[src/rtl/l2_arbiter_if.sv]
// Bundle of the I-cache, D-cache and L2 memory-side signals around l2_arbiter.
// slave is the arbiter's view; master is the view of the caches and L2 around it.
interface l2_arbiter_if;
  logic         icache_pmem_read;
  logic [15:0]  icache_pmem_address;
  logic [127:0] icache_pmem_rdata;
  logic         icache_pmem_resp;
  logic         dcache_pmem_read;
  logic         dcache_pmem_write;
  logic [15:0]  dcache_pmem_address;
  logic [127:0] dcache_pmem_wdata;
  logic [127:0] dcache_pmem_rdata;
  logic         dcache_pmem_resp;
  logic         l2_mem_read;
  logic         l2_mem_write;
  logic [15:0]  l2_mem_address;
  logic [127:0] l2_mem_wdata;
  logic [127:0] l2_mem_rdata;
  logic         l2_mem_resp;

  modport master (
    output icache_pmem_read, icache_pmem_address,
    output dcache_pmem_read, dcache_pmem_write, dcache_pmem_address, dcache_pmem_wdata,
    output l2_mem_rdata, l2_mem_resp,
    input  icache_pmem_rdata, icache_pmem_resp, dcache_pmem_rdata, dcache_pmem_resp,
    input  l2_mem_read, l2_mem_write, l2_mem_address, l2_mem_wdata
  );

  modport slave (
    input  icache_pmem_read, icache_pmem_address,
    input  dcache_pmem_read, dcache_pmem_write, dcache_pmem_address, dcache_pmem_wdata,
    input  l2_mem_rdata, l2_mem_resp,
    output icache_pmem_rdata, icache_pmem_resp, dcache_pmem_rdata, dcache_pmem_resp,
    output l2_mem_read, l2_mem_write, l2_mem_address, l2_mem_wdata
  );
endinterface

[src/rtl/l2_arbiter.sv]
// Two-requester (I-cache / D-cache) arbiter in front of a single-ported L2,
// alternating priority on ties and holding a latched request until L2 responds.
//   state   | meaning
//   IDLE    | no transaction; L2 request lines low, requesters sampled
//   SERVE_I | latched I-cache read outstanding at L2
//   SERVE_D | latched D-cache read or write-back outstanding at L2
module l2_arbiter (
  input logic          clk,
  input logic          reset,
  l2_arbiter_if.slave  bus
);

  typedef enum logic [1:0] {IDLE, SERVE_I, SERVE_D} state_t;

  state_t        r_state;
  logic          r_prio;
  logic [15:0]   r_addr;
  logic [127:0]  r_wdata;
  logic          r_l2_read;
  logic          r_l2_write;

  logic          w_i_pend;
  logic          w_d_pend;
  logic          w_grant_d;

  assign w_i_pend  = bus.icache_pmem_read;
  assign w_d_pend  = bus.dcache_pmem_read | bus.dcache_pmem_write;
  assign w_grant_d = w_d_pend & (~w_i_pend | r_prio);

  always_ff @(posedge clk) begin
    if (reset) begin
      r_state    <= IDLE;
      r_prio     <= 1'b0;
      r_addr     <= '0;
      r_wdata    <= '0;
      r_l2_read  <= 1'b0;
      r_l2_write <= 1'b0;
    end else begin
      case (r_state)
        IDLE: begin
          if (w_grant_d) begin
            r_state    <= SERVE_D;
            r_addr     <= bus.dcache_pmem_address;
            r_wdata    <= bus.dcache_pmem_wdata;
            // a simultaneous read+write from the D-cache is taken as the write-back
            r_l2_write <= bus.dcache_pmem_write;
            r_l2_read  <= ~bus.dcache_pmem_write;
          end else if (w_i_pend) begin
            r_state    <= SERVE_I;
            r_addr     <= bus.icache_pmem_address;
            r_wdata    <= '0;
            r_l2_write <= 1'b0;
            r_l2_read  <= 1'b1;
          end
        end
        SERVE_I: begin
          if (bus.l2_mem_resp) begin
            r_state    <= IDLE;
            r_prio     <= 1'b1;
            r_l2_read  <= 1'b0;
            r_l2_write <= 1'b0;
          end
        end
        SERVE_D: begin
          if (bus.l2_mem_resp) begin
            r_state    <= IDLE;
            r_prio     <= 1'b0;
            r_l2_read  <= 1'b0;
            r_l2_write <= 1'b0;
          end
        end
        default: begin
          r_state    <= IDLE;
          r_l2_read  <= 1'b0;
          r_l2_write <= 1'b0;
        end
      endcase
    end
  end

  assign bus.l2_mem_read    = r_l2_read;
  assign bus.l2_mem_write   = r_l2_write;
  assign bus.l2_mem_address = r_addr;
  assign bus.l2_mem_wdata   = r_wdata;

  // reset wins over a same-cycle L2 response, so no completion pulse escapes
  assign bus.icache_pmem_resp  = (r_state == SERVE_I) & bus.l2_mem_resp & ~reset;
  assign bus.dcache_pmem_resp  = (r_state == SERVE_D) & bus.l2_mem_resp & ~reset;
  assign bus.icache_pmem_rdata = bus.l2_mem_rdata;
  assign bus.dcache_pmem_rdata = bus.l2_mem_rdata;

endmodule

[src/flat_wrapper.sv]
// flat-port wrapper written by rule: the top's interface ports become plain ports
module l2_arbiter_flat 
  (clk, reset, bus_icache_pmem_read, bus_icache_pmem_address, bus_dcache_pmem_read, bus_dcache_pmem_write, bus_dcache_pmem_address, bus_dcache_pmem_wdata, bus_l2_mem_rdata, bus_l2_mem_resp, bus_icache_pmem_rdata, bus_icache_pmem_resp, bus_dcache_pmem_rdata, bus_dcache_pmem_resp, bus_l2_mem_read, bus_l2_mem_write, bus_l2_mem_address, bus_l2_mem_wdata);
  l2_arbiter_if bus_i ();
  input logic clk;
  input logic reset;
  input wire logic [$bits(bus_i.icache_pmem_read)-1:0] bus_icache_pmem_read;
  input wire logic [$bits(bus_i.icache_pmem_address)-1:0] bus_icache_pmem_address;
  input wire logic [$bits(bus_i.dcache_pmem_read)-1:0] bus_dcache_pmem_read;
  input wire logic [$bits(bus_i.dcache_pmem_write)-1:0] bus_dcache_pmem_write;
  input wire logic [$bits(bus_i.dcache_pmem_address)-1:0] bus_dcache_pmem_address;
  input wire logic [$bits(bus_i.dcache_pmem_wdata)-1:0] bus_dcache_pmem_wdata;
  input wire logic [$bits(bus_i.l2_mem_rdata)-1:0] bus_l2_mem_rdata;
  input wire logic [$bits(bus_i.l2_mem_resp)-1:0] bus_l2_mem_resp;
  output wire logic [$bits(bus_i.icache_pmem_rdata)-1:0] bus_icache_pmem_rdata;
  output wire logic [$bits(bus_i.icache_pmem_resp)-1:0] bus_icache_pmem_resp;
  output wire logic [$bits(bus_i.dcache_pmem_rdata)-1:0] bus_dcache_pmem_rdata;
  output wire logic [$bits(bus_i.dcache_pmem_resp)-1:0] bus_dcache_pmem_resp;
  output wire logic [$bits(bus_i.l2_mem_read)-1:0] bus_l2_mem_read;
  output wire logic [$bits(bus_i.l2_mem_write)-1:0] bus_l2_mem_write;
  output wire logic [$bits(bus_i.l2_mem_address)-1:0] bus_l2_mem_address;
  output wire logic [$bits(bus_i.l2_mem_wdata)-1:0] bus_l2_mem_wdata;
  assign bus_i.icache_pmem_read = bus_icache_pmem_read;
  assign bus_i.icache_pmem_address = bus_icache_pmem_address;
  assign bus_i.dcache_pmem_read = bus_dcache_pmem_read;
  assign bus_i.dcache_pmem_write = bus_dcache_pmem_write;
  assign bus_i.dcache_pmem_address = bus_dcache_pmem_address;
  assign bus_i.dcache_pmem_wdata = bus_dcache_pmem_wdata;
  assign bus_i.l2_mem_rdata = bus_l2_mem_rdata;
  assign bus_i.l2_mem_resp = bus_l2_mem_resp;
  assign bus_icache_pmem_rdata = bus_i.icache_pmem_rdata;
  assign bus_icache_pmem_resp = bus_i.icache_pmem_resp;
  assign bus_dcache_pmem_rdata = bus_i.dcache_pmem_rdata;
  assign bus_dcache_pmem_resp = bus_i.dcache_pmem_resp;
  assign bus_l2_mem_read = bus_i.l2_mem_read;
  assign bus_l2_mem_write = bus_i.l2_mem_write;
  assign bus_l2_mem_address = bus_i.l2_mem_address;
  assign bus_l2_mem_wdata = bus_i.l2_mem_wdata;
  l2_arbiter u_core (.clk(clk), .reset(reset), .bus(bus_i));
endmodule
[config.mk]
export PLATFORM = asap7
export DESIGN_NAME = l2_arbiter_flat
export DESIGN_NICKNAME = d
export VERILOG_FILES = /design/src/rtl/l2_arbiter_if.sv /design/src/rtl/l2_arbiter.sv /design/src/flat_wrapper.sv
export SDC_FILE = /design/constraint.sdc
export NUM_CORES = 1
export LEC_CHECK = 0
export BUFFER_PORTS_ARGS = -buffer_cell BUFx2_ASAP7_75t_R
export CAP_MARGIN = 20
export CORE_AREA = 1 1 23 23.2
export CORNER = BC
export CTS_CLUSTER_SIZE = 40
export DETAILED_ROUTE_END_ITERATION = 8
export DIE_AREA = 0 0 24 24.2
export PLACE_DENSITY_LB_ADDON = 0.2
export SLEW_MARGIN = 10
export SYNTH_ARGS = -nofsm -noshare
export SYNTH_HDL_FRONTEND = slang
export SYNTH_SLANG_ARGS = --single-unit
[constraint.sdc]
# times in ps, capacitances in fF
create_clock -name clk -period 256 [get_ports clk]
set_clock_uncertainty 10 [all_clocks]
set_input_delay 51.2 -clock clk [delete_from_list [all_inputs] [get_ports clk]]
set_output_delay 51.2 -clock clk [all_outputs]
set_load 1 [all_outputs]
# --- After elaboration in Yosys (flattened, before gate mapping) ---
# Cells that the tools add are included.
# W data, S select, Z words.
totals:
  regBits: 149
  latchBits: 0
  ramBits: 0
  rom_bits: 0
  out_inout_bits: 404
  wordCells: 46
  mem_count: 0
op_classes:
  n_addsub: 0
  mul: 0
  n_div: 0
  order_cmp: 0
  eq_ne: 6
  n_shift: 0
  n_mux: 17
  bitwise_logic: 10
  n_reduce_logical: 7
ops:
  columns: ["operator", "n"]
  rows:
  - ["$mux W128", 2]
  - ["$mux W16", 2]
  - ["$mux W1", 6]
  - ["$mux W2", 3]
  - ["$pmux W1 S2", 3]
  - ["$and A1 B1 Y1", 5]
  - ["$ne A2 B2 Y1 const B", 2]
  - ["$pmux W2 S2", 1]
  - ["$reduce_and A2 Y1", 2]
  - ["$reduce_bool A2 Y1", 2]
  - ["$ne A3 B2 Y1 const B", 1]
  - ["$not A1 Y1", 3]
  - ["$reduce_and A3 Y1", 1]
  - ["$eq A2 B1 Y1 const B", 1]
  - ["$eq A2 B2 Y1 const B", 1]
  - ["$logic_not A2 Y1", 1]
  - ["$ne A2 B1 Y1 const B", 1]
  - ["$or A1 B1 Y1", 2]
  - ["$reduce_or A2 Y1", 1]

# --- Longest topological paths before layout ---
# Gate-level depths: netlist (run 1).
depth:
  ltp_word: 5
  ltp_mapped: 6

# --- Least setup slack after synthesis (run 1) ---
# Ideal clock, no wire load.
synth_timing:
  path_kind: "in2reg"
  from: "input port bus_dcache_pmem_read"
  to: "register u_core.r_wdata[50] (netlist: u_core.bus.l2_mem_wdata[50])"
  setup_ps: 15.0
  arrival_time_ps: 159.8
  t_required_ps: 231.0
  setup_slack_ps: 71.3
  cell_stages: 6
  cell_sequence: "OR2x6 > OAI21x1 > BUFx12f > BUFx12f > AO22x2 > AND2x4"
synth_via:
  elab_chain_len: 4
synth_rtl:
  columns: ["item", "line_no", "source"]
  rows:
  - ["from (decl)", "flat_wrapper.sv:9", "input wire logic [$bits(bus_i.dcache_pmem_read)-1:0] bus_dcache_pmem_read;"]
  - ["$or A1 B1 Y1 *", "l2_arbiter.sv:27", "assign w_d_pend = bus.dcache_pmem_read | bus.dcache_pmem_write;"]
  - ["$and A1 B1 Y1 *", "l2_arbiter.sv:28", "assign w_grant_d = w_d_pend & (~w_i_pend | r_prio);"]
  - ["$reduce_bool A2 Y1 (no line)", null, null]
  - ["$reduce_and A2 Y1 (no line)", null, null]
  - ["to (signal assigned)", "l2_arbiter.sv:44", "r_wdata <= bus.dcache_pmem_wdata;"]
  - ["to (decl)", "l2_arbiter.sv:18", "logic [127:0] r_wdata;"]
# Every way passes the cells marked *; elsewhere a longest branch is shown, timed or not.
# A chain may end at the register's enable or synchronous reset.

# --- Final worst setup path (run 1) ---
layout_timing:
  from: "register u_core.r_state[0]"
  to: "register u_core.r_wdata[66] (netlist: u_core.bus.l2_mem_wdata[66])"
layout_via:
  elab_chain_len: 2
layout_rtl:
  columns: ["item", "line_no", "source"]
  rows:
  - ["from (decl)", "l2_arbiter.sv:15", "state_t r_state;"]
  - ["from (signal assigned)", "l2_arbiter.sv:32", "r_state <= IDLE;"]
  - ["from (signal assigned)", "l2_arbiter.sv:42", "r_state <= SERVE_D;"]
  - ["from (signal assigned)", "l2_arbiter.sv:49", "r_state <= SERVE_I;"]
  - ["$logic_not A2 Y1", "l2_arbiter.sv:39", "case (r_state)"]
  - ["$reduce_and A2 Y1 (no line)", null, null]
# No other way between the ends.

==> results of run 1 <==
Yosys cell counts:
| master | count |
|---|---|
| OR3x1 | 1 |
| AND3x1 | 17 |
| BUFx3 | 18 |
| AO22x1 | 84 |
| NAND2x2 | 2 |
| DFFHQNx1 | 149 |
| AND2x2 | 85 |
| OR2x6 | 1 |
| OA21x2 | 37 |
| BUFx6f | 1 |
| OAI21x1 | 1 |
| AOI21x1 | 2 |
| AO21x1 | 18 |
| AND2x4 | 45 |
| NAND2x1 | 1 |
| AND3x4 | 1 |
| AO32x1 | 3 |
| BUFx2 | 283 |
| AND4x1 | 3 |
| NOR2x1 | 1 |
| INVx1 | 150 |
| BUFx12f | 6 |
| AO22x2 | 44 |
worst max path at each step:
stage / startpoint / endpoint / slack (ps) / depth (start not counted)
global route: u_core.r_state[1] / bus_dcache_pmem_resp / 2 / 3
global placement: bus_dcache_pmem_write / u_core.bus.l2_mem_wdata[27] / 34 / 6
CTS: u_core.r_state[0] / bus_icache_pmem_resp / 17 / 3
finish: u_core.r_state[0] / u_core.bus.l2_mem_wdata[66] / 3 / 5
detailed placement: bus_dcache_pmem_write / u_core.bus.l2_mem_wdata[27] / 32 / 6
floorplan: bus_dcache_pmem_read / u_core.bus.l2_mem_wdata[50] / 71 / 6
metrics by stage:
step                      instances  area, um2  hold slack (ps)  power, mW
after global placement         1141        120             36.2       1.67
after detailed placement       1141        120             36.1       1.67
after floorplan                 953        114             37.1       1.61
after CTS                      1249        134          0.00580       3.00
final                          1378        143             2.97       3.03
after global routing           1378        143            0.152       3.13
cell families after synthesis:
group	Yosys count
AO/OA/AOI/OAI	189
buffers and inverters	458
flip-flops	149
AND/OR/NAND/NOR	157
area by class of cell:
| cell class | count | area [um2] | share of cell area |
|---|---|---|---|
| Inverter | 150 | 6.62 | 0.0461 |
| Clock buffer | 30 | 8.00 | 0.0558 |
| Clock inverter | 2 | 0.146 | 0.00102 |
| Tap cell | 162 | 4.72 | 0.0329 |
| Timing Repair Buffer | 539 | 40.3 | 0.281 |
| Sequential cell | 149 | 43.5 | 0.303 |
| Multi-Input combinational cell | 346 | 40.2 | 0.280 |
flip-flops by register name, summed over array words and instances (netlist names):
name / count
u_core.r_prio: 1
u_core.bus.l2_mem_write: 1
u_core.bus.l2_mem_read: 1
u_core.bus.l2_mem_wdata: 128
u_core.bus.l2_mem_address: 16
u_core.r_state: 2
power by group:
| part | total [mW] | switching [mW] | internal (mW) |
|---|---|---|---|
| Clock | 1.32 | 0.408 | 0.911 |
| Sequential | 1.03 | 0.0245 | 1.00 |
| Combinational | 0.681 | 0.293 | 0.389 |
worst max-delay path, stage by stage (launching register included):
cell and delay [ps]:
DFFHQNx2 52, AND2x4 20, OAI21x1 14, BUFx24 24
AO22x2 46, AND2x4 14
per-layer routing:
| metal | GRT usage | vias up |
|---|---|---|
| M7 | 0 | - |
| M6 | 0.0185 | 4 |
| M5 | 0.0456 | 166 |
| M4 | 0.0497 | 441 |
| M3 | 0.0974 | 493 |
| M2 | 0.122 | 3976 |
| M1 | - | 3260 |
what timing repair did:
action                                  4_1_cts  5_1_grt
hold buffers                                 76      129
hold endpoints to repair                     76       71
endpoints found under the setup margin        0       15
gates resized for setup                       0        3
==> flow_summary.json, run 1 <==
{
  "yosysWarningCount": 1,
  "die_w_um": 24,
  "crit_arrival_ps": 299,
  "route.m3.wl_mm": 1.16,
  "layout_setup_ws_ps": 3.21,
  "num_vias": 8340,
  "final_cell_mix": "521 x BUFx2, 148 x DFFHQNx1, 147 x INVx1",
  "synthAdderAreaFrac": 0,
  "fin_setup_tns_ps": 0,
  "row_count": 81,
  "hold_viol_final": 0,
  "fin_crit_ps": 253,
  "final_common_cell": "BUFx2",
  "setup_viol": 0,
  "r2r_setup_slack_ps": 3,
  "hold_path.class": "in -> reg",
  "fp.dieH_um": 24.2,
  "worstMarginPinSlew_ps": 154,
  "end_kind": "flop",
  "grt_setup_unrepaired": "yes",
  "slew_violations": 0,
  "clock_path_buffers": 2,
  "outcome": "complete, no violations",
  "cts_buffers": 17,
  "synth_compound_area_frac": 0.206,
  "fillers": 2218,
  "final_net_count": 1497,
  "power_per_cell_area_nw_per_um2": 21100,
  "layout-drive-gt1-share": 0.650,
  "synth_xor_area_frac": 0,
  "grt_use_total": 0.0643,
  "synth_top_cell_by_area": "DFFHQNx1",
  "core_area_um2": 479,
  "clock.fmax_ghz": 3.96,
  "cts_setup_buffers": 0,
  "drv_cap": 0,
  "synth.distinct_cells": 23,
  "wl_mm": 3.15,
  "place.gp.congestion": 0.535,
  "syn2layout_area_growth_pct": 25.7,
  "cts_tree": "done",
  "utilization": 0.299,
  "dr.pass1.iters": 3,
  "grt_overflow": 0,
  "cts_root_buffer": "BUFx8",
  "relSlewSlack": 0.519,
  "r2r_cells": 5,
  "synthesis.area_um2": 114,
  "num_io_pins": 698,
  "wl_m2_mm": 1.14,
  "hpwl_mm": 2.34,
  "cp-start-kind": "flop",
  "yosys-top-cells-area": "DFFHQNx1 38%, BUFx2 18%, AO22x1 9.7%",
  "clk_pin_slew_worst_paths_ps": 11,
  "r2r_start": "u_core.r_state[0]",
  "ys_seq_area_frac": 0.381,
  "crit_path_max_fanout": 72,
  "synth_top_cell_area_share": 0.381,
  "start_util": 0.238,
  "detail-route-antenna-nets": 0,
  "diodes": 0,
  "via_per_inst": 6.05,
  "wl_per_cell_um": 2.29,
  "wl_m4_um": 403,
  "first_global_vias": 7706,
  "syn_inst": 953,
  "dieArea_um2": 581,
  "drc": 0,
  "portBuffers": 313,
  "grt_max_degree": 73,
  "layout_worst_path_cycle_share": 0.987,
  "synth_seq_cells": 149,
  "r2r_end": "u_core.bus.l2_mem_wdata[66]",
  "critPathRequiredTime_ps": 302,
  "drt_iter0_drc": 122,
  "holdPathStages": 4,
  "ir_worst_vdd_v": 0.00987,
  "avgSynthCellArea_um2": 0.120,
  "hp-start": "bus_dcache_pmem_wdata[123]",
  "synth_fp_nets": 1247,
  "clk_latency_ps": 80,
  "cts.htree.levels": 4,
  "grt_pass1_wl_mm": 4.49,
  "dp_slack_ps": 32.1,
  "clock_sinks": 149,
  "synth_comb_area_leader": "buffers and inverters",
  "p_leak_nw": 90.7,
  "crit_type": "reg -> reg",
  "synth-simple-area-share": 0.147,
  "min_to": "u_core.bus.l2_mem_wdata[123]"
}
(Power assumes the default switching activity.)
==> run 2, diff against run 1 <==
--- a/config.mk
+++ b/config.mk
@@ -13,6 +13,7 @@
 export DETAILED_ROUTE_END_ITERATION = 8
 export DIE_AREA = 0 0 24 24.2
 export PLACE_DENSITY_LB_ADDON = 0.2
+export RECOVER_POWER = 50
 export SLEW_MARGIN = 10
 export SYNTH_ARGS = -nofsm -noshare
 export SYNTH_HDL_FRONTEND = slang
==> run 2 against run 1 <==
Against the previous run:
- via count shrank 0.30%
- cell count is the same
- critical path type unchanged
- count of clock-buffer cells in the layout unchanged
- combinational power is essentially flat
- sequential share of layout area about the same
- non-clock buffer count stayed put
- critical path depth did not move
- sequential power is essentially flat
==> flow_summary.json, run 2 (synthesized netlist as in run 1, its figures left out) <==
{
  "outcome": "complete, no violations",
  "critPathRequiredTime_ps": 302,
  "grt_use_total": 0.0643,
  "first_global_vias": 7706,
  "grt_pass1_wl_mm": 4.49,
  "crit_type": "reg -> reg",
  "drt_iter0_drc": 127,
  "p_clk_frac": 0.436,
  "cts_setup_buffers": 0,
  "whs_ps": 2.96,
  "fin_cells": 1378,
  "crit_top_cell": "AND2x4",
  "slew_violations": 0,
  "syn2layout_area_growth_pct": 25.7,
  "layout_worst_path_cycle_share": 0.990,
  "clock.fmax_ghz": 3.95,
  "clock_sinks": 149,
  "grt_max_degree": 73,
  "wl_m2_mm": 1.14,
  "layout_setup_ws_ps": 2.67,
  "clock_path_buffers": 2,
  "num_io_pins": 698,
  "crit_arrival_ps": 299,
  "p_leak_nw": 90.7,
  "grt_overflow": 0,
  "slowest_stage": "DFFHQNx2",
  "detail-route-antenna-nets": 0,
  "end_kind": "flop",
  "dp_slack_ps": 32.1,
  "r2r_cells": 5,
  "drc": 0,
  "cp-start-kind": "flop",
  "final_cell_mix": "522 x BUFx2, 148 x DFFHQNx1, 147 x INVx1",
  "worstSetupPathDepth": 5,
  "cts_root_buffer": "BUFx8",
  "core_area_um2": 479,
  "fin_setup_tns_ps": 0,
  "num_vias": 8315,
  "clk_latency_ps": 81,
  "start_util": 0.238,
  "swShare": 0.240,
  "crit_family": "compound AO/OA/AOI/OAI gates",
  "worstMarginPinSlew_ps": 154,
  "cts.htree.levels": 4,
  "wl_per_cell_um": 2.29,
  "largest_register_ffs": 128,
  "fp.dieH_um": 24.2,
  "power_per_cell_area_nw_per_um2": 21100,
  "wl_mm": 3.15,
  "portBuffers": 313,
  "hpwl_mm": 2.34,
  "drv_cap": 0,
  "crit_path_max_fanout": 72,
  "final_net_count": 1497,
  "dr.pass1.iters": 3,
  "cts_buffers": 17,
  "hold_viol_final": 0,
  "setup_viol": 0,
  "switching_power_uw": 725,
  "worst_path_largest_cell_delay_ps": 52,
  "die_w_um": 24,
  "cts_tree": "done",
  "place.gp.congestion": 0.535,
  "fin_crit_ps": 253,
  "layout-drive-gt1-share": 0.650,
  "cell_internal_pwr_mw": 2.30,
  "diodes": 0,
  "grt_setup_unrepaired": "yes",
  "comb_power_share": 0.225,
  "holdPathStages": 4,
  "final_common_cell": "BUFx2",
  "clk_pin_slew_worst_paths_ps": 11,
  "dieArea_um2": 581,
  "place_inst": 1141,
  "via_per_inst": 6.03,
  "row_count": 81,
  "seq_power_share": 0.339,
  "path_cells": "AND2x4 -> OAI21x1 -> BUFx24 -> AO22x2 -> AND2x4",
  "ir_worst_vdd_v": 0.00987,
  "wl_m4_um": 400,
  "hold_path.class": "in -> reg",
  "route.m3.wl_mm": 1.16,
  "relSlewSlack": 0.519,
  "crit_buf_inv": 1
}
==> run 2: cell count changes in the layout (fill, tap and decap cells not counted) <==
cell / change
BUFx3: -1
BUFx2: +1
==> run 2: final cells by class <==
| cell class | count | area [um2] |
|---|---|---|
| clock buffer | 30 | 8.00 |
| clock inverter | 2 | 0.146 |
| fill | 2219 | 336 |
| inverter | 150 | 6.62 |
| multi-input combinational | 346 | 40.2 |
| sequential | 149 | 43.5 |
| tap | 162 | 4.72 |
| timing repair buffer | 539 | 40.3 |
==> run 2: worst paths after layout <==
kind,start,end,slack (ps)
worst max-delay path,u_core.r_state[0],u_core.bus.l2_mem_wdata[66],3
worst min-delay path,bus_dcache_pmem_wdata[123],u_core.bus.l2_mem_wdata[123],3
worst max register to register,u_core.r_state[0],u_core.bus.l2_mem_wdata[66],3
worst min register to register,u_core.r_state[0],u_core.r_state[1],36
==> run 2: power groups by stage <==
stage	clock network, mW	logic, mW	registers (mW)
floorplan	0	0.557	1.05
global placement	0	0.616	1.05
detailed placement	0	0.614	1.05
CTS	1.33	0.643	1.03
global route	1.38	0.721	1.03
finish	1.32	0.681	1.03
==> run 2: stage by stage <==
step / cell area [um2] / power [mW] / util
global route: 143 / 3.13 / 0.299
finish: 143 / 3.03 / 0.299
detailed placement: 120 / 1.67 / 0.251
CTS: 134 / 3.00 / 0.280
global placement: 120 / 1.67 / 0.251
floorplan: 114 / 1.61 / -
==> run 2: repair_timing <==
item | 4_1_cts | 5_1_grt
resized for setup | 0 | 3
endpoints found under the setup margin | 0 | 15
hold endpoints to repair | 76 | 71
hold buffers | 76 | 129
==> run 2: per-layer routing <==
layer,vias to the layer above,share of wire,global-route usage
M1,3260,-,-
M2,3959,0.36,0.122
M3,485,0.37,0.0974
M4,441,0.13,0.0497
M5,166,0.11,0.0456
M6,4,0.030,0.0185
M7,-,0,0
==> run 2: worst reg2reg max path, stage by stage (launching register included) <==
cell and delay [ps]:
DFFHQNx2 52, AND2x4 21, OAI21x1 14, BUFx24 24
AO22x2 93, AND2x4 14
==> run 3, diff against run 2 <==
--- a/config.mk
+++ b/config.mk
@@ -7,12 +7,12 @@
 export LEC_CHECK = 0
 export BUFFER_PORTS_ARGS = -buffer_cell BUFx2_ASAP7_75t_R
 export CAP_MARGIN = 20
-export CORE_AREA = 1 1 23 23.2
+export CORE_AREA = 1 1 23.1 23.3
 export CORNER = BC
 export CTS_CLUSTER_SIZE = 40
 export DETAILED_ROUTE_END_ITERATION = 8
-export DIE_AREA = 0 0 24 24.2
-export PLACE_DENSITY_LB_ADDON = 0.2
+export DIE_AREA = 0 0 24.1 24.3
+export PLACE_DENSITY_LB_ADDON = 0.08
 export RECOVER_POWER = 50
 export SLEW_MARGIN = 10
 export SYNTH_ARGS = -nofsm -noshare
==> constraint.sdc (replaced) <==
# times in ps, capacitances in fF
create_clock -name clk -period 230 [get_ports clk]
set_clock_uncertainty 10 [all_clocks]
set_input_delay 46 -clock clk [delete_from_list [all_inputs] [get_ports clk]]
set_output_delay 46 -clock clk [all_outputs]
set_load 1 [all_outputs]
==> run 3 against run 2 <==
Against the previous run:
- worst setup slack gained 6.1 ps
- non-clock buffer count shrank 56
- critical endpoint is now bus_icache_pmem_resp
- flip-flop and latch count is the same
- largest cell class unchanged
- wire length grew 7.7%
==> flow_summary.json, run 3 (synthesized netlist as in run 1, its figures left out) <==
{
  "clock_sinks": 149,
  "crit_buf_inv": 3,
  "relSlewSlack": 0.710,
  "hold_path.class": "in -> reg",
  "via_per_inst": 6.08,
  "drc": 0,
  "num_vias": 8045,
  "num_io_pins": 698,
  "fin_cells": 1323,
  "fp.dieH_um": 24.3,
  "portBuffers": 313,
  "detail-route-antenna-nets": 0,
  "grt_setup_unrepaired": "no",
  "crit_arrival_ps": 165,
  "start_util": 0.234,
  "swShare": 0.251,
  "grt_pass1_wl_mm": 4.84,
  "cts_buffers": 17,
  "final_net_count": 1441,
  "crit_type": "reg -> out",
  "clock_path_buffers": 2,
  "dr.pass1.iters": 4,
  "ir_worst_vdd_v": 0.0150,
  "layout_worst_path_cycle_share": 0.962,
  "grt_max_degree": 65,
  "critPathRequiredTime_ps": 174,
  "p_leak_nw": 88.3,
  "grt_overflow": 0,
  "worstMarginPinSlew_ps": 92.9,
  "core_area_um2": 488,
  "clk_pin_slew_worst_paths_ps": 10,
  "fin_setup_tns_ps": 0,
  "wl_per_cell_um": 2.57,
  "end_kind": "output port",
  "dieArea_um2": 586,
  "drt_iter0_drc": 105,
  "largest_register_ffs": 128,
  "first_global_vias": 8016,
  "cp-start-kind": "flop",
  "final_cell_mix": "457 x BUFx2, 148 x DFFHQNx1, 147 x INVx1",
  "comb_power_share": 0.230,
  "place_inst": 1144,
  "slowest_stage": "DFFHQNx1",
  "slew_violations": 0,
  "cts_root_buffer": "BUFx8",
  "cts.htree.levels": 4,
  "crit_top_cell": "BUFx3",
  "crit_path_max_fanout": 4,
  "hold_viol_final": 0,
  "fin_crit_ps": 221,
  "syn2layout_area_growth_pct": 21.9,
  "diodes": 0,
  "die_w_um": 24.1,
  "grt_use_total": 0.0701,
  "crit_family": "buffers and inverters",
  "final_common_cell": "BUFx2",
  "hpwl_mm": 2.52,
  "clk_latency_ps": 62,
  "worst_path_largest_cell_delay_ps": 38,
  "outcome": "complete, no violations",
  "drv_cap": 0,
  "place.gp.congestion": 0.535,
  "path_cells": "BUFx3 -> INVx2 -> AND4x1 -> BUFx3",
  "cell_internal_pwr_mw": 2.44,
  "p_clk_frac": 0.420,
  "power_per_cell_area_nw_per_um2": 23400,
  "wl_mm": 3.40,
  "seq_power_share": 0.350,
  "setup_viol": 0,
  "cts_tree": "done",
  "clock.fmax_ghz": 4.52,
  "row_count": 82,
  "switching_power_uw": 819,
  "layout-drive-gt1-share": 0.632
}
## run 3: cell count changes in the layout (fill, tap and decap cells not counted)
cell / change
BUFx3: +4
BUFx4f: +1
BUFx6f: +3
BUFx2: -65
BUFx24: -1
INVx3: +2
BUFx12: -1
## run 3: worst paths after layout
| kind | slack, ps | depth (start not counted) | endpoint | from |
|---|---|---|---|---|
| hold reg to reg | 36 | 2 | u_core.bus.l2_mem_write | u_core.bus.l2_mem_write |
| setup reg to reg | 19 | 6 | u_core.bus.l2_mem_wdata[13] | u_core.r_state[1] |
| hold / removal | 4 | 3 | u_core.bus.l2_mem_address[9] | bus_icache_pmem_address[9] |
| setup / recovery | 9 | 4 | bus_icache_pmem_resp | u_core.r_state[0] |
## run 3: repair_timing
action / CTS / global route
gates resized for setup: 2 / 2
hold buffers: 144 / 0
setup endpoints to repair: 2 / 2
setup buffers: 1 / 3
endpoints found under the hold margin: 144 / 0
## run 3: area by class of cell
| type | count | area, um2 |
|---|---|---|
| fill | 2282 | 349 |
| sequential | 149 | 43.5 |
| multi-input combinational | 346 | 40.2 |
| timing repair buffer | 483 | 36.5 |
| clock buffer | 27 | 7.30 |
| inverter | 150 | 6.62 |
| tap | 164 | 4.78 |
| clock inverter | 4 | 0.292 |
## run 3: power groups by stage
stage | clock network [mW] | logic, mW | registers, mW
CTS | 1.40 | 0.762 | 1.14
finish | 1.37 | 0.748 | 1.14
global route | 1.44 | 0.797 | 1.14
floorplan | 0 | 0.620 | 1.17
global placement | 0 | 0.706 | 1.17
detailed placement | 0 | 0.702 | 1.17
## run 3: stage by stage
step	utilization	hold slack (ps)	power, mW	cell area, um2	worst slack (ps)
finish	0.285	4.03	3.26	139	8.78
global route	0.285	0.589	3.38	139	0.108
CTS	0.285	0.293	3.31	139	0.595
detailed placement	0.247	36.0	1.87	121	10.7
global placement	0.247	35.6	1.87	121	12.7
floorplan	-	32.3	1.79	114	47.6
## run 3: routing by layer
layer  wire length [um]  GRT usage  vias up
M5                  433     0.0542      139
M1                    -          -     3147
M4                  391     0.0473      489
M3                 1230      0.107      440
M6                   88     0.0171        8
M2                 1250      0.135     3822
M7                    8    0.00124        -
## run 3: worst register-to-register path: stages, from the launching register on
cell	delay, ps
DFFHQNx2	47
BUFx3	16
AND2x4	15
AND3x4	31
BUFx6f	25
AO22x1	42
AND2x2	14
